### config.mk
export PLATFORM = ihp-sg13g2
export DESIGN_NAME = pipeline_hazard_ctrl
export DESIGN_NICKNAME = d
export VERILOG_FILES = /design/src/rtl/pipeline_hazard_ctrl.sv
export SDC_FILE = /design/constraint.sdc
export NUM_CORES = 1
export LEC_CHECK = 0
export BUFFER_PORTS_ARGS = -buffer_cell sg13g2_buf_2
export CAP_MARGIN = 20
export CORE_ASPECT_RATIO = 0.7
export CORE_MARGIN = 22
export CORE_UTILIZATION = 55
export DETAILED_ROUTE_END_ITERATION = 6
export GPL_TIMING_DRIVEN = 0
export PLACE_DENSITY = 0.79
export SLEW_MARGIN = 20
export SYNTH_ARGS = -nofsm -noshare
export SYNTH_HDL_FRONTEND = slang
export SYNTH_SLANG_ARGS = --single-unit
export TNS_END_PERCENT = 5
### constraint.sdc
create_clock -name clk -period 1.8 [get_ports clk]
set_clock_uncertainty 0.05 [all_clocks]
set_input_delay 0.54 -clock clk [delete_from_list [all_inputs] [get_ports clk]]
set_output_delay 0.54 -clock clk [all_outputs]
set_load 0.1 [all_outputs]
### src/rtl/pipeline_hazard_ctrl.sv
// pipeline_hazard_ctrl
//   Central stall/flush sequencer for the 5-stage pipeline. Turns memory-busy,
//   load-use, redirect and halt events into freeze/clear controls for the PC
//   and the F/D, D/X, X/M and M/W pipeline registers. It also keeps saturating
//   stall and flush performance counters.
// Ports
//   clk, global_rst          clock, synchronous active-high reset
//   imem_stall, dmem_stall   instruction / data memory busy
//   load_use_ID              load-use hazard detected in ID
//   redirect_EX              taken branch/jump resolved in EX
//   halt_ID, halt_WB         HALT decoded in ID / retiring in WB
//   freeze_PC..freeze_MW     hold PC / pipeline registers
//   clr_FD, clr_DX           inject NOP / bubble
//   halted                   pipeline stopped after HALT retired
//   state_dbg                current FSM state encoding
//   stall_cnt, flush_cnt     saturating perf counters
// Control outputs are combinational from state and inputs; the counters are registered.
module pipeline_hazard_ctrl #(
  parameter int unsigned CNT_W = 16
) (
  input  logic             clk,
  input  logic             global_rst,
  input  logic             imem_stall,
  input  logic             dmem_stall,
  input  logic             load_use_ID,
  input  logic             redirect_EX,
  input  logic             halt_ID,
  input  logic             halt_WB,
  output logic             freeze_PC,
  output logic             freeze_FD,
  output logic             freeze_DX,
  output logic             freeze_XM,
  output logic             freeze_MW,
  output logic             clr_FD,
  output logic             clr_DX,
  output logic             halted,
  output logic [2:0]       state_dbg,
  output logic [CNT_W-1:0] stall_cnt,
  output logic [CNT_W-1:0] flush_cnt
);

  typedef enum logic [2:0] {
    RUN    = 3'd0,
    IMISS  = 3'd1,
    DMISS  = 3'd2,
    DRAIN  = 3'd3,
    HALTED = 3'd4
  } state_t;

  state_t state, state_nxt;
  logic   redir_pend, redir_pend_nxt;
  logic   stall_ev, flush_ev;

  // State, pending-redirect and perf-counter registers
  always_ff @(posedge clk) begin
    if (global_rst) begin
      state      <= RUN;
      redir_pend <= 1'b0;
      stall_cnt  <= '0;
      flush_cnt  <= '0;
    end else begin
      state      <= state_nxt;
      redir_pend <= redir_pend_nxt;
      if (stall_ev && (stall_cnt != {CNT_W{1'b1}}))
        stall_cnt <= stall_cnt + CNT_W'(1);
      if (flush_ev && (flush_cnt != {CNT_W{1'b1}}))
        flush_cnt <= flush_cnt + CNT_W'(1);
    end
  end

  // Next-state and hazard control outputs
  always_comb begin
    state_nxt      = state;
    redir_pend_nxt = redir_pend;
    freeze_PC      = 1'b0;
    freeze_FD      = 1'b0;
    freeze_DX      = 1'b0;
    freeze_XM      = 1'b0;
    freeze_MW      = 1'b0;
    clr_FD         = 1'b0;
    clr_DX         = 1'b0;
    halted         = 1'b0;
    flush_ev       = 1'b0;

    if (global_rst) begin
      clr_FD = 1'b1;
      clr_DX = 1'b1;
    end else if (state == HALTED) begin
      freeze_PC = 1'b1;
      freeze_FD = 1'b1;
      freeze_DX = 1'b1;
      freeze_XM = 1'b1;
      freeze_MW = 1'b1;
      halted    = 1'b1;
    end else begin
      if (dmem_stall) begin
        freeze_PC = 1'b1;
        freeze_FD = 1'b1;
        freeze_DX = 1'b1;
        freeze_XM = 1'b1;
        freeze_MW = 1'b1;
      end else if (redirect_EX) begin
        clr_FD   = 1'b1;
        clr_DX   = 1'b1;
        flush_ev = 1'b1;
      end else if (state == DRAIN) begin
        // Only NOPs are fetched behind the HALT while older work drains
        freeze_PC = 1'b1;
        clr_FD    = 1'b1;
      end else if (load_use_ID) begin
        freeze_PC = 1'b1;
        freeze_FD = 1'b1;
        clr_DX    = 1'b1;
      end else if (imem_stall || halt_ID) begin
        freeze_PC = 1'b1;
        clr_FD    = 1'b1;
      end

      // The wrong-path fetch in flight during a redirect is discarded,
      // including on the cycle the miss finally returns
      if (!dmem_stall && redir_pend)
        clr_FD = 1'b1;

      // Clear always wins over freeze on the same register
      if (clr_FD) freeze_FD = 1'b0;
      if (clr_DX) freeze_DX = 1'b0;

      if (!dmem_stall) begin
        if (redirect_EX && imem_stall)
          redir_pend_nxt = 1'b1;
        else if (!imem_stall)
          redir_pend_nxt = 1'b0;
      end

      if (halt_WB && !dmem_stall)       state_nxt = HALTED;
      else if (dmem_stall)              state_nxt = DMISS;
      else if (redirect_EX)             state_nxt = imem_stall ? IMISS : RUN;
      else if (state == DRAIN)          state_nxt = DRAIN;
      else if (load_use_ID)             state_nxt = imem_stall ? IMISS : RUN;
      else if (halt_ID)                 state_nxt = DRAIN;
      else if (imem_stall)              state_nxt = IMISS;
      else                              state_nxt = RUN;
    end
  end

  assign stall_ev  = freeze_PC && !global_rst && (state != HALTED);
  assign state_dbg = state;

endmodule

==> load_flow_metrics.sql, run 1 <==
INSERT INTO impl_metrics (metric_group, metric, value, unit) VALUES
('cells_and_area', 'syn2layout_area_growth', '31.7', '%'),
('power_and_ir_drop', 'vdd_drop_max', '3.80', 'mV'),
('cells_and_area', 'fill_cells', '293', ''),
('synthesis', 'synthesis.area', '0.00367', 'mm2'),
('detailed_routing', 'via_density_per_instance', '5.90', ''),
('critical_path', 'cp-startpoint', 'global_rst', ''),
('synthesis', 'post_synth_mux_area_share', '0', '%'),
('synthesis', 'synth_compound_gate_area_share', '15.3', '%'),
('cells_and_area', 'mostFrequentLayoutCells', 'buf_2, tiehi, dfrbpq_1, a21oi_1, o21ai_1', ''),
('min_path', 'whs_path_depth', '2', ''),
('die', 'top_level_ports', '51', ''),
('detailed_routing', 'drt_pass1_iterations', '4', ''),
('detailed_routing', 'drc', '0', ''),
('synthesis', 'synth_simple_gate_area_share', '30.0', '%'),
('cells_and_area', 'finish.net_count', '346', ''),
('clock_network', 'htree_num_levels', '3', ''),
('job', 'max_cap_viol_count', '0', ''),
('die', 'initial_utilization', '58.6', '%'),
('critical_path', 'critical_path_peak_fanout', '8', ''),
('detailed_routing', 'routedWlPerCell', '23.8', 'um'),
('synthesis', 'postSynth.topFlopCell', 'dfrbpq_1', ''),
('die', 'number_of_rows_in_the_core_area', '17', ''),
('die', 'die-width', '142', 'um'),
('critical_path', 'critical_path.slowest_cell', 'nor2_2', ''),
('global_route', 'maximum_number_of_pins_on_one_net_before_global_route_repair', '9', ''),
('critical_path', 'arr_time_crit_path', '1.16', 'ns'),
('synthesis', 'synth-seq-cells', '36', ''),
('die', 'floorplan.die.height', '112', 'um'),
('timing', 'timing_hold_violations_final', '0', ''),
('critical_path', 'crit_path_cell_trace', 'buf_2 > buf_8 > buf_2 > nor2_2 > buf_8 > buf_16', ''),
('detailed_routing', 'postRouteAntennaNets', '0', ''),
('power_and_ir_drop', 'power_dens_cells', '351', 'mW/mm2'),
('timing', 'transition_time_at_the_pin_with_the_least_slew_margin', '0.416', 'ns'),
('critical_path', 'rr_endpoint', 'stall_cnt[11]$_SDFFE_PP0P_', ''),
('clock_network', 'clock_latency', '0.23', 'ns'),
('critical_path', 'r2r_setup_slack', '0.18', 'ns'),
('synthesis', 'post_synth_num_cell_types', '30', ''),
('die', 'core_area', '0.00626', 'mm2'),
('clock_network', 'postCtsHoldBufs', '0', ''),
('power_and_ir_drop', 'power.leakage', '116', 'nW'),
('timing', 'finalCriticalPeriod', '1.75', 'ns'),
('die', 'die_area', '0.0159', 'mm2'),
('clock_network', 'ctsLongestPathBuffers', '2', ''),
('cells_and_area', 'layout.area.seq', '0.00177', 'mm2'),
('timing', 'fin_crit_sh', '97.3', '%'),
('synthesis', 'synth-seq-area-share', '48.0', '%'),
('placed_design', 'routabilityCongestion', '0.526', ''),
('synthesis', 'synth_cells', '234', ''),
('critical_path', 'setup.worst_path.start_class', 'input pin', ''),
('placed_design', 'dp_hpwl', '6290', 'um'),
('clock_network', 'cts-buffers-inserted', '9', ''),
('timing', 'unrepaired_setup_endpoints_after_global_routing', 'false', ''),
('critical_path', 'critPathKind', 'input pin to output pin', ''),
('timing', 'holdWs', '0.245', 'ns'),
('placed_design', 'io_buffer_count', '50', ''),
('cells_and_area', 'layout.cells.most_common', 'buf_2', ''),
('timing', 'fanout_violations', '0', ''),
('synthesis', 'largest_family_of_logic_cells_by_synthesized_area', 'simple AND/OR/NAND/NOR gates', ''),
('critical_path', 'timing.critical_path.to_type', 'output pin', ''),
('cells_and_area', 'diodes', '0', ''),
('critical_path', 'timing.critical_path.required', '1.21', 'ns'),
('detailed_routing', 'drt_iter0_markers', '110', ''),
('min_path', 'hold_path_class', 'flip-flop to flip-flop', ''),
('die', 'taps', '0', ''),
('detailed_routing', 'routed-via-count', '2022', ''),
('cells_and_area', 'multi_input_area', '0.00176', 'mm2'),
('timing', 'setup_total_negative_slack', '0', 'ns'),
('critical_path', 'worstRegToRegCells', '7', ''),
('run_status', 'run_status', 'completed', ''),
('timing', 'max_freq', '0.571', 'GHz'),
('timing', 'slew_viol_final', '0', '');
[state kept, by name, indices dropped and copies added, names as in the netlist]
register / count
state_dbg: 3
stall_cnt: 16
flush_cnt: 16
redir_pend: 1
[per-stage QoR]
stage                     std cells  setup slack [ns]  total power, W  cell area [um2]
after floorplan                 269            -0.267         0.00124             3970
after global placement          319            -0.257         0.00127             4430
after detailed placement        325            -0.300         0.00128             4470
after CTS                       340            0.0388         0.00170             4790
after global routing            343           0.00369         0.00174             4840
final                           343            0.0494         0.00170             4840
[synthesized netlist by cell type, types with 3 or more instances]
cell      count  area [um2]
dfrbpq_1     36        1760
o21ai_1      23         209
nor2_1       12        87.1
buf_1         8        58.1
nand3_1      15         136
nand3b_1      3        38.1
nor4_1        4        43.5
nor3_1       11        99.8
and3_1        3        38.1
a21oi_1      30         272
xnor2_1       3        43.5
nand4_1      15         163
a21o_1        3        38.1
nand2_1      14         102
inv_1        12        65.3
and4_1        4        58.1
nor2b_1       3        27.2
or3_1        13         165
and2_1        6        54.4
[worst max-delay path: cells and delay by family]
kind | cells | cell delay [ns]
AND/OR/NAND/NOR | 1 | 0.14
buffers and inverters | 5 | 0.49
[worst min path at each step]
stage,from,to,slack (ns)
3_3_place_gp,redir_pend$_SDFFE_PP0P_,redir_pend$_SDFFE_PP0P_,0.23
2_1_floorplan,redir_pend$_SDFFE_PP0P_,redir_pend$_SDFFE_PP0P_,0.22
6_report,redir_pend$_SDFFE_PP0P_,redir_pend$_SDFFE_PP0P_,0.25
4_1_cts,redir_pend$_SDFFE_PP0P_,redir_pend$_SDFFE_PP0P_,0.24
5_1_grt,redir_pend$_SDFFE_PP0P_,redir_pend$_SDFFE_PP0P_,0.27
3_5_place_dp,redir_pend$_SDFFE_PP0P_,redir_pend$_SDFFE_PP0P_,0.23
[what timing repair did]
item / in CTS / in global routing
setup endpoints to repair: 7 / 5
hold endpoints to repair: 0 / 0
pin swaps: 1 / 3
setup buffers: 0 / 3
gates resized for setup: 23 / 2
[power by group]
part           switching [W]  internal (W)  total, W
sequential        0.00000791       0.00109   0.00110
clock               0.000195      0.000208  0.000403
combinational       0.000133     0.0000588  0.000192
total               0.000336       0.00136   0.00170
[layer usage]
| metal | track usage (%) | wire, um |
|---|---|---|
| Metal2 | 15.9 | 3940 |
| Metal3 | 12.5 | 3950 |
| Metal4 | 0.746 | 278 |
| Metal5 | 0 | 0 |
[cells by family (layout without fill, tap and decap cells)]
family,after synthesis,in the layout
simple gates,110,110
compound gates,59,59
flops,36,36
buf+inv,23,97
xor+xnor,5,5
other cells,1,36
[layout make-up]
class,count,area share (%)
clock buffers,12,3.15
inverters,13,1.58
multi-input cells,174,36.4
clock inverters,4,0.450
flip-flops and latches,36,36.6
repair buffers,59,14.1
tie cells,36,5.40
plain buffers,9,2.36
Power figures use the tool's default switching activity.
==> inputs of run 2 (changes only) <==
Settings changed: PLACE_DENSITY 0.79 to unset, PLACE_DENSITY_LB_ADDON set to 0.2.
==> load_flow_metrics.sql, run 2 (same netlist as run 1, synthesis figures left out) <==
INSERT INTO impl_metrics (metric_group, metric, value, unit) VALUES
('detailed_routing', 'via_density_per_instance', '5.97', ''),
('clock_network', 'cts-buffers-inserted', '9', ''),
('power_and_ir_drop', 'power', '0.00170', 'W'),
('detailed_routing', 'route.final.wire_length', '8340', 'um'),
('timing', 'transition_time_at_the_pin_with_the_least_slew_margin', '0.426', 'ns'),
('die', 'top_level_ports', '51', ''),
('clock_network', 'htree_num_levels', '3', ''),
('cells_and_area', 'layout.cells.non_filler', '343', ''),
('global_route', 'grt_pass1_wl', '12700', 'um'),
('placed_design', 'routabilityCongestion', '0.514', ''),
('global_route', 'first_global_vias', '1972', ''),
('min_path', 'worst_hold_startpoint', 'redir_pend$_SDFFE_PP0P_', ''),
('timing', 'holdWs', '0.245', 'ns'),
('clock_network', 'clock_latency', '0.23', 'ns'),
('die', 'die_area', '0.0159', 'mm2'),
('detailed_routing', 'postRouteAntennaNets', '0', ''),
('critical_path', 'critPathKind', 'input pin to output pin', ''),
('power_and_ir_drop', 'power.leakage', '122', 'nW'),
('die', 'die-width', '142', 'um'),
('power_and_ir_drop', 'power_dens_cells', '353', 'mW/mm2'),
('detailed_routing', 'drc', '0', ''),
('critical_path', 'setup.worst_path.start_class', 'input pin', ''),
('placed_design', 'io_buffer_count', '50', ''),
('cells_and_area', 'finish.net_count', '346', ''),
('timing', 'setup_total_negative_slack', '0', 'ns'),
('cells_and_area', 'syn2layout_area_growth', '30.8', '%'),
('detailed_routing', 'routed-via-count', '2047', ''),
('critical_path', 'r2r_start', 'stall_cnt[3]$_SDFFE_PP0P_', ''),
('die', 'floorplan.die.height', '112', 'um'),
('critical_path', 'timing.critical_path.required', '1.21', 'ns'),
('timing', 'fanout_violations', '0', ''),
('timing', 'relative_slew_slack', '83.0', '%'),
('detailed_routing', 'drt_iter0_markers', '146', ''),
('cells_and_area', 'diodes', '0', ''),
('die', 'taps', '0', ''),
('global_route', 'maximum_number_of_pins_on_one_net_before_global_route_repair', '9', ''),
('run_status', 'run_status', 'completed', ''),
('clock_network', 'clk_transition_reported_paths', '0.05', 'ns'),
('timing', 'max_freq', '0.563', 'GHz'),
('clock_network', 'ctsLongestPathBuffers', '2', ''),
('die', 'number_of_rows_in_the_core_area', '17', ''),
('detailed_routing', 'routedWlPerCell', '24.3', 'um'),
('critical_path', 'timing.critical_path.to_type', 'output pin', ''),
('cells_and_area', 'mostFrequentLayoutCells', 'buf_2, tiehi, dfrbpq_1, a21oi_1, o21ai_1', ''),
('placed_design', 'numPlacedInstances', '325', ''),
('detailed_routing', 'drt_pass1_iterations', '4', ''),
('cells_and_area', 'final_layout_size_suffix_gt1_share', '22.7', '%'),
('global_route', 'globalRouteTotalUtil', '7.16', '%'),
('timing', 'slew_viol_final', '0', ''),
('die', 'core_area', '0.00626', 'mm2'),
('cells_and_area', 'layout.cells.most_common', 'buf_2', ''),
('critical_path', 'critical_path_peak_fanout', '8', ''),
('min_path', 'hold_path_class', 'flip-flop to flip-flop', ''),
('power_and_ir_drop', 'vdd_drop_max', '3.52', 'mV'),
('placed_design', 'dp_hpwl', '6380', 'um'),
('critical_path', 'arr_time_crit_path', '1.19', 'ns'),
('timing', 'timing_hold_violations_final', '0', ''),
('timing', 'setup_viol_count_final', '0', ''),
('timing', 'finalCriticalPeriod', '1.78', 'ns'),
('clock_network', 'clock_sinks', '36', ''),
('global_route', 'global_route.overflow_total', '0', ''),
('job', 'max_cap_viol_count', '0', ''),
('global_route', 'antenna_violations_before_repair', '0', ''),
('clock_network', 'root_buffer', 'buf_4', ''),
('die', 'initial_utilization', '58.6', '%'),
('critical_path', 'cp-startpoint', 'global_rst', ''),
('clock_network', 'tritoncts_clock_tree', 'done', ''),
('clock_network', 'postCtsHoldBufs', '0', ''),
('timing', 'fin_crit_sh', '98.7', '%');
==> run 2: changes by cell type in the layout (fill, tap and decap cells not counted) <==
cell,change
nor3_2,+1
buf_1,+1
nor2_1,+1
buf_4,-1
buf_8,+3
nor2_2,-1
buf_16,-2
nor3_1,-1
buf_2,-1
==> run 2: critical path, cell delays in order <==
cell	delay, ns
buf_2	0.09
buf_8	0.09
buf_2	0.09
nor2_2	0.15
buf_8	0.12
buf_8	0.10
==> run 2: layout make-up <==
type	count	area (um2)
Fill cell	266	1460
Inverter	13	76.2
Timing Repair Buffer	59	644
Multi-Input combinational cell	174	1760
Sequential cell	36	1770
Clock buffer	12	152
Buffer	9	114
Clock inverter	4	21.8
Tie cell	36	261
==> run 2: timing repair <==
| item | CTS | global route |
|---|---|---|
| setup buffers | 0 | 3 |
| pin swaps | 1 | 0 |
| gates resized for setup | 22 | 1 |
| endpoints found under the setup margin | 7 | 4 |
==> run 2: where the power goes <==
| part | switching, W | internal, W |
|---|---|---|
| combinational | 0.000133 | 0.0000547 |
| clock | 0.000198 | 0.000209 |
| sequential | 0.00000767 | 0.00109 |
| total | 0.000339 | 0.00136 |
==> run 2: metal layers <==
layer / wire (um) / vias to the layer above / GRT usage, % / share of wire [%]
Metal1: - / 1059 / - / -
Metal2: 4340 / 939 / 18.1 / 52
Metal3: 3780 / 49 / 11.4 / 45
Metal4: 223 / 0 / 0 / 2.7
Metal5: 0 / - / 0 / 0
==> run 2: metrics by stage <==
stage	utilization (%)	setup slack (ns)	instance area (um2)
global placement	70.7	-0.252	4430
finish	76.7	0.0228	4800
CTS	76.2	0.0216	4770
floorplan	-	-0.267	3970
global route	76.7	-0.00844	4800
detailed placement	71.4	-0.292	4470
==> run 2: worst paths after layout <==
path	endpoint	slack, ns	depth (start not counted)
worst max-delay path	freeze_MW	0.02	6
worst min-delay path	redir_pend$_SDFFE_PP0P_	0.25	2
worst max register to register	stall_cnt[10]$_SDFFE_PP0P_	0.22	7
worst min register to register	redir_pend$_SDFFE_PP0P_	0.25	2
==> inputs of run 3 (changes only) <==
Settings changed: CORE_UTILIZATION 55 to 45.
==> load_flow_metrics.sql, run 3 (same netlist as run 1, synthesis figures left out) <==
INSERT INTO impl_metrics (metric_group, metric, value, unit) VALUES
('clock_network', 'ctsLongestPathBuffers', '2', ''),
('global_route', 'globalRouteTotalUtil', '6.14', '%'),
('detailed_routing', 'postRouteAntennaNets', '0', ''),
('cells_and_area', 'final_layout_size_suffix_gt1_share', '22.9', '%'),
('power_and_ir_drop', 'power_dens_cells', '352', 'mW/mm2'),
('timing', 'timing_hold_violations_final', '0', ''),
('die', 'core_area', '0.00772', 'mm2'),
('critical_path', 'timing.critical_path.required', '1.21', 'ns'),
('critical_path', 'critPathMaxStageDelay', '0.16', 'ns'),
('cells_and_area', 'final_core_utilization', '62.5', '%'),
('critical_path', 'critical_path.slowest_cell', 'o21ai_1', ''),
('timing', 'timing.final.ws_setup', '0.0231', 'ns'),
('timing', 'fin_crit_sh', '98.7', '%'),
('placed_design', 'routabilityCongestion', '0.533', ''),
('clock_network', 'htree_num_levels', '3', ''),
('clock_network', 'postCtsSetupBuffers', '0', ''),
('placed_design', 'dp_hpwl', '6190', 'um'),
('cells_and_area', 'fill_cells', '415', ''),
('run_status', 'run_status', 'completed', ''),
('clock_network', 'clock_sinks', '36', ''),
('job', 'max_cap_viol_count', '0', ''),
('cells_and_area', 'diodes', '0', ''),
('die', 'die_area', '0.0182', 'mm2'),
('min_path', 'whs_path_depth', '2', ''),
('power_and_ir_drop', 'part_of_the_power_in_the_clock_network', '23.9', '%'),
('critical_path', 'worstPathBufferInverterCount', '3', ''),
('detailed_routing', 'metal4_length', '75', 'um'),
('detailed_routing', 'detail_route.wirelength.metal2', '3950', 'um'),
('power_and_ir_drop', 'comb_power_share', '11.2', '%'),
('die', 'taps', '0', ''),
('die', 'floorplan.die.height', '120', 'um'),
('timing', 'unrepaired_setup_endpoints_after_global_routing', 'true', ''),
('critical_path', 'critPathKind', 'input pin to output pin', ''),
('critical_path', 'timing.critical_path.to_type', 'output pin', ''),
('clock_network', 'clk_transition_reported_paths', '0.04', 'ns'),
('power_and_ir_drop', 'power.leakage', '205', 'nW'),
('detailed_routing', 'routed-via-count', '1937', ''),
('global_route', 'maximum_number_of_pins_on_one_net_before_global_route_repair', '9', ''),
('placed_design', 'io_buffer_count', '50', ''),
('detailed_routing', 'drt_pass1_iterations', '4', ''),
('die', 'initial_utilization', '47.5', '%'),
('timing', 'transition_time_at_the_pin_with_the_least_slew_margin', '0.477', 'ns'),
('clock_network', 'cts-buffers-inserted', '9', ''),
('clock_network', 'root_buffer', 'buf_4', ''),
('cells_and_area', 'multi_input_area', '0.00176', 'mm2'),
('critical_path', 'depth_of_the_critical_timing_path_with_buffers_and_inverters_included', '5', ''),
('detailed_routing', 'via_density_per_instance', '5.70', ''),
('global_route', 'antenna_violations_before_repair', '0', ''),
('detailed_routing', 'drc', '0', ''),
('detailed_routing', 'dr_wl_metal3', '3810', 'um'),
('critical_path', 'setup.worst_path.start_class', 'input pin', ''),
('die', 'top_level_ports', '51', ''),
('global_route', 'first_global_vias', '1991', ''),
('power_and_ir_drop', 'sw_frac_of_total', '19.7', '%'),
('detailed_routing', 'route.final.wire_length', '7830', 'um'),
('critical_path', 'critical_path_peak_fanout', '6', ''),
('power_and_ir_drop', 'internal_power', '0.00136', 'W'),
('die', 'die-width', '152', 'um'),
('critical_path', 'worstRegToRegCells', '7', ''),
('critical_path', 'critical-path-top-delay-family', 'buffers and inverters', ''),
('power_and_ir_drop', 'switching_power', '0.000335', 'W'),
('timing', 'slew_viol_final', '0', ''),
('global_route', 'grt_pass1_wl', '12400', 'um'),
('timing', 'finalCriticalPeriod', '1.78', 'ns'),
('cells_and_area', 'mostFrequentLayoutCells', 'buf_2, tiehi, dfrbpq_1, a21oi_1, o21ai_1', ''),
('cells_and_area', 'layout.area.seq', '0.00177', 'mm2'),
('power_and_ir_drop', 'vdd_drop_max', '2.87', 'mV'),
('timing', 'fanout_violations', '0', ''),
('cells_and_area', 'finish.net_count', '343', ''),
('die', 'number_of_rows_in_the_core_area', '19', ''),
('timing', 'max_freq', '0.563', 'GHz'),
('placed_design', 'placement.setup.worst_slack', '-0.290', 'ns'),
('power_and_ir_drop', 'sequential_share_of_power', '64.9', '%'),
('min_path', 'hold_path_class', 'flip-flop to flip-flop', ''),
('clock_network', 'tritoncts_clock_tree', 'done', ''),
('detailed_routing', 'routedWlPerCell', '23.0', 'um'),
('global_route', 'global_route.overflow_total', '0', ''),
('cells_and_area', 'layout.cells.most_common', 'buf_2', ''),
('timing', 'relative_slew_slack', '81.0', '%'),
('detailed_routing', 'drt_iter0_markers', '89', ''),
('critical_path', 'crit_path_cell_trace', 'buf_2 > a21oi_2 > inv_1 > o21ai_1 > buf_8', ''),
('critical_path', 'arr_time_crit_path', '1.19', 'ns'),
('timing', 'setup_viol_count_final', '0', ''),
('clock_network', 'clock_latency', '0.23', 'ns'),
('cells_and_area', 'syn2layout_area_growth', '31.5', '%');
## run 3: cell type report
class                   instances  area share [%]
plain buffers                   9            2.37
clock buffers                  12            3.16
clock inverters                 4           0.451
inverters                      13            1.58
multi-input cells             174            36.5
flip-flops and latches         36            36.7
tie cells                      36            5.41
repair buffers                 56            13.9
## run 3: final timing paths
| check | from | end | slack, ns |
|---|---|---|---|
| min reg2reg | redir_pend$_SDFFE_PP0P_ | redir_pend$_SDFFE_PP0P_ | 0.24 |
| max reg2reg | stall_cnt[3]$_SDFFE_PP0P_ | stall_cnt[10]$_SDFFE_PP0P_ | 0.24 |
| min | redir_pend$_SDFFE_PP0P_ | redir_pend$_SDFFE_PP0P_ | 0.24 |
| max | dmem_stall | clr_DX | 0.02 |
## run 3: per-stage QoR
stage	total power, W	std cells	TNS, ns	cell area (um2)	hold slack [ns]
6_report	0.00170	340	0	4830	0.241
5_1_grt	0.00176	340	-0.0279	4830	0.256
4_1_cts	0.00170	340	0	4800	0.242
3_5_place_dp	0.00128	325	-2.75	4470	0.231
3_3_place_gp	0.00127	319	-1.27	4430	0.224
2_1_floorplan	0.00124	269	-1.54	3970	0.215
## run 3: tightest hold or removal path, stage by stage, from the launching register on
cell      delay, ns
dfrbpq_1       0.18
a21oi_1        0.04
nor3_1         0.04
## run 3: power groups by stage
stage / logic, W / clock network, W / registers, W
6_report: 0.000190 / 0.000405 / 0.00110
5_1_grt: 0.000202 / 0.000456 / 0.00110
4_1_cts: 0.000186 / 0.000417 / 0.00110
3_5_place_dp: 0.000162 / 0 / 0.00111
3_3_place_gp: 0.000159 / 0 / 0.00111
2_1_floorplan: 0.0000914 / 0 / 0.00114
## run 3: routing by layer
layer	vias to the layer above	part of all wire (%)	GRT usage, %
Metal1	1055	-	-
Metal2	866	50	15.0
Metal3	16	49	10.2
Metal4	0	0.96	0
Metal5	-	0	0
## run 3: repair_timing
| item | CTS | global route |
|---|---|---|
| gates resized for setup | 23 | 3 |
| pin swaps | 1 | 0 |
| hold buffers | 0 | 0 |
| cloned | 0 | 0 |
| setup endpoints to repair | 7 | 4 |
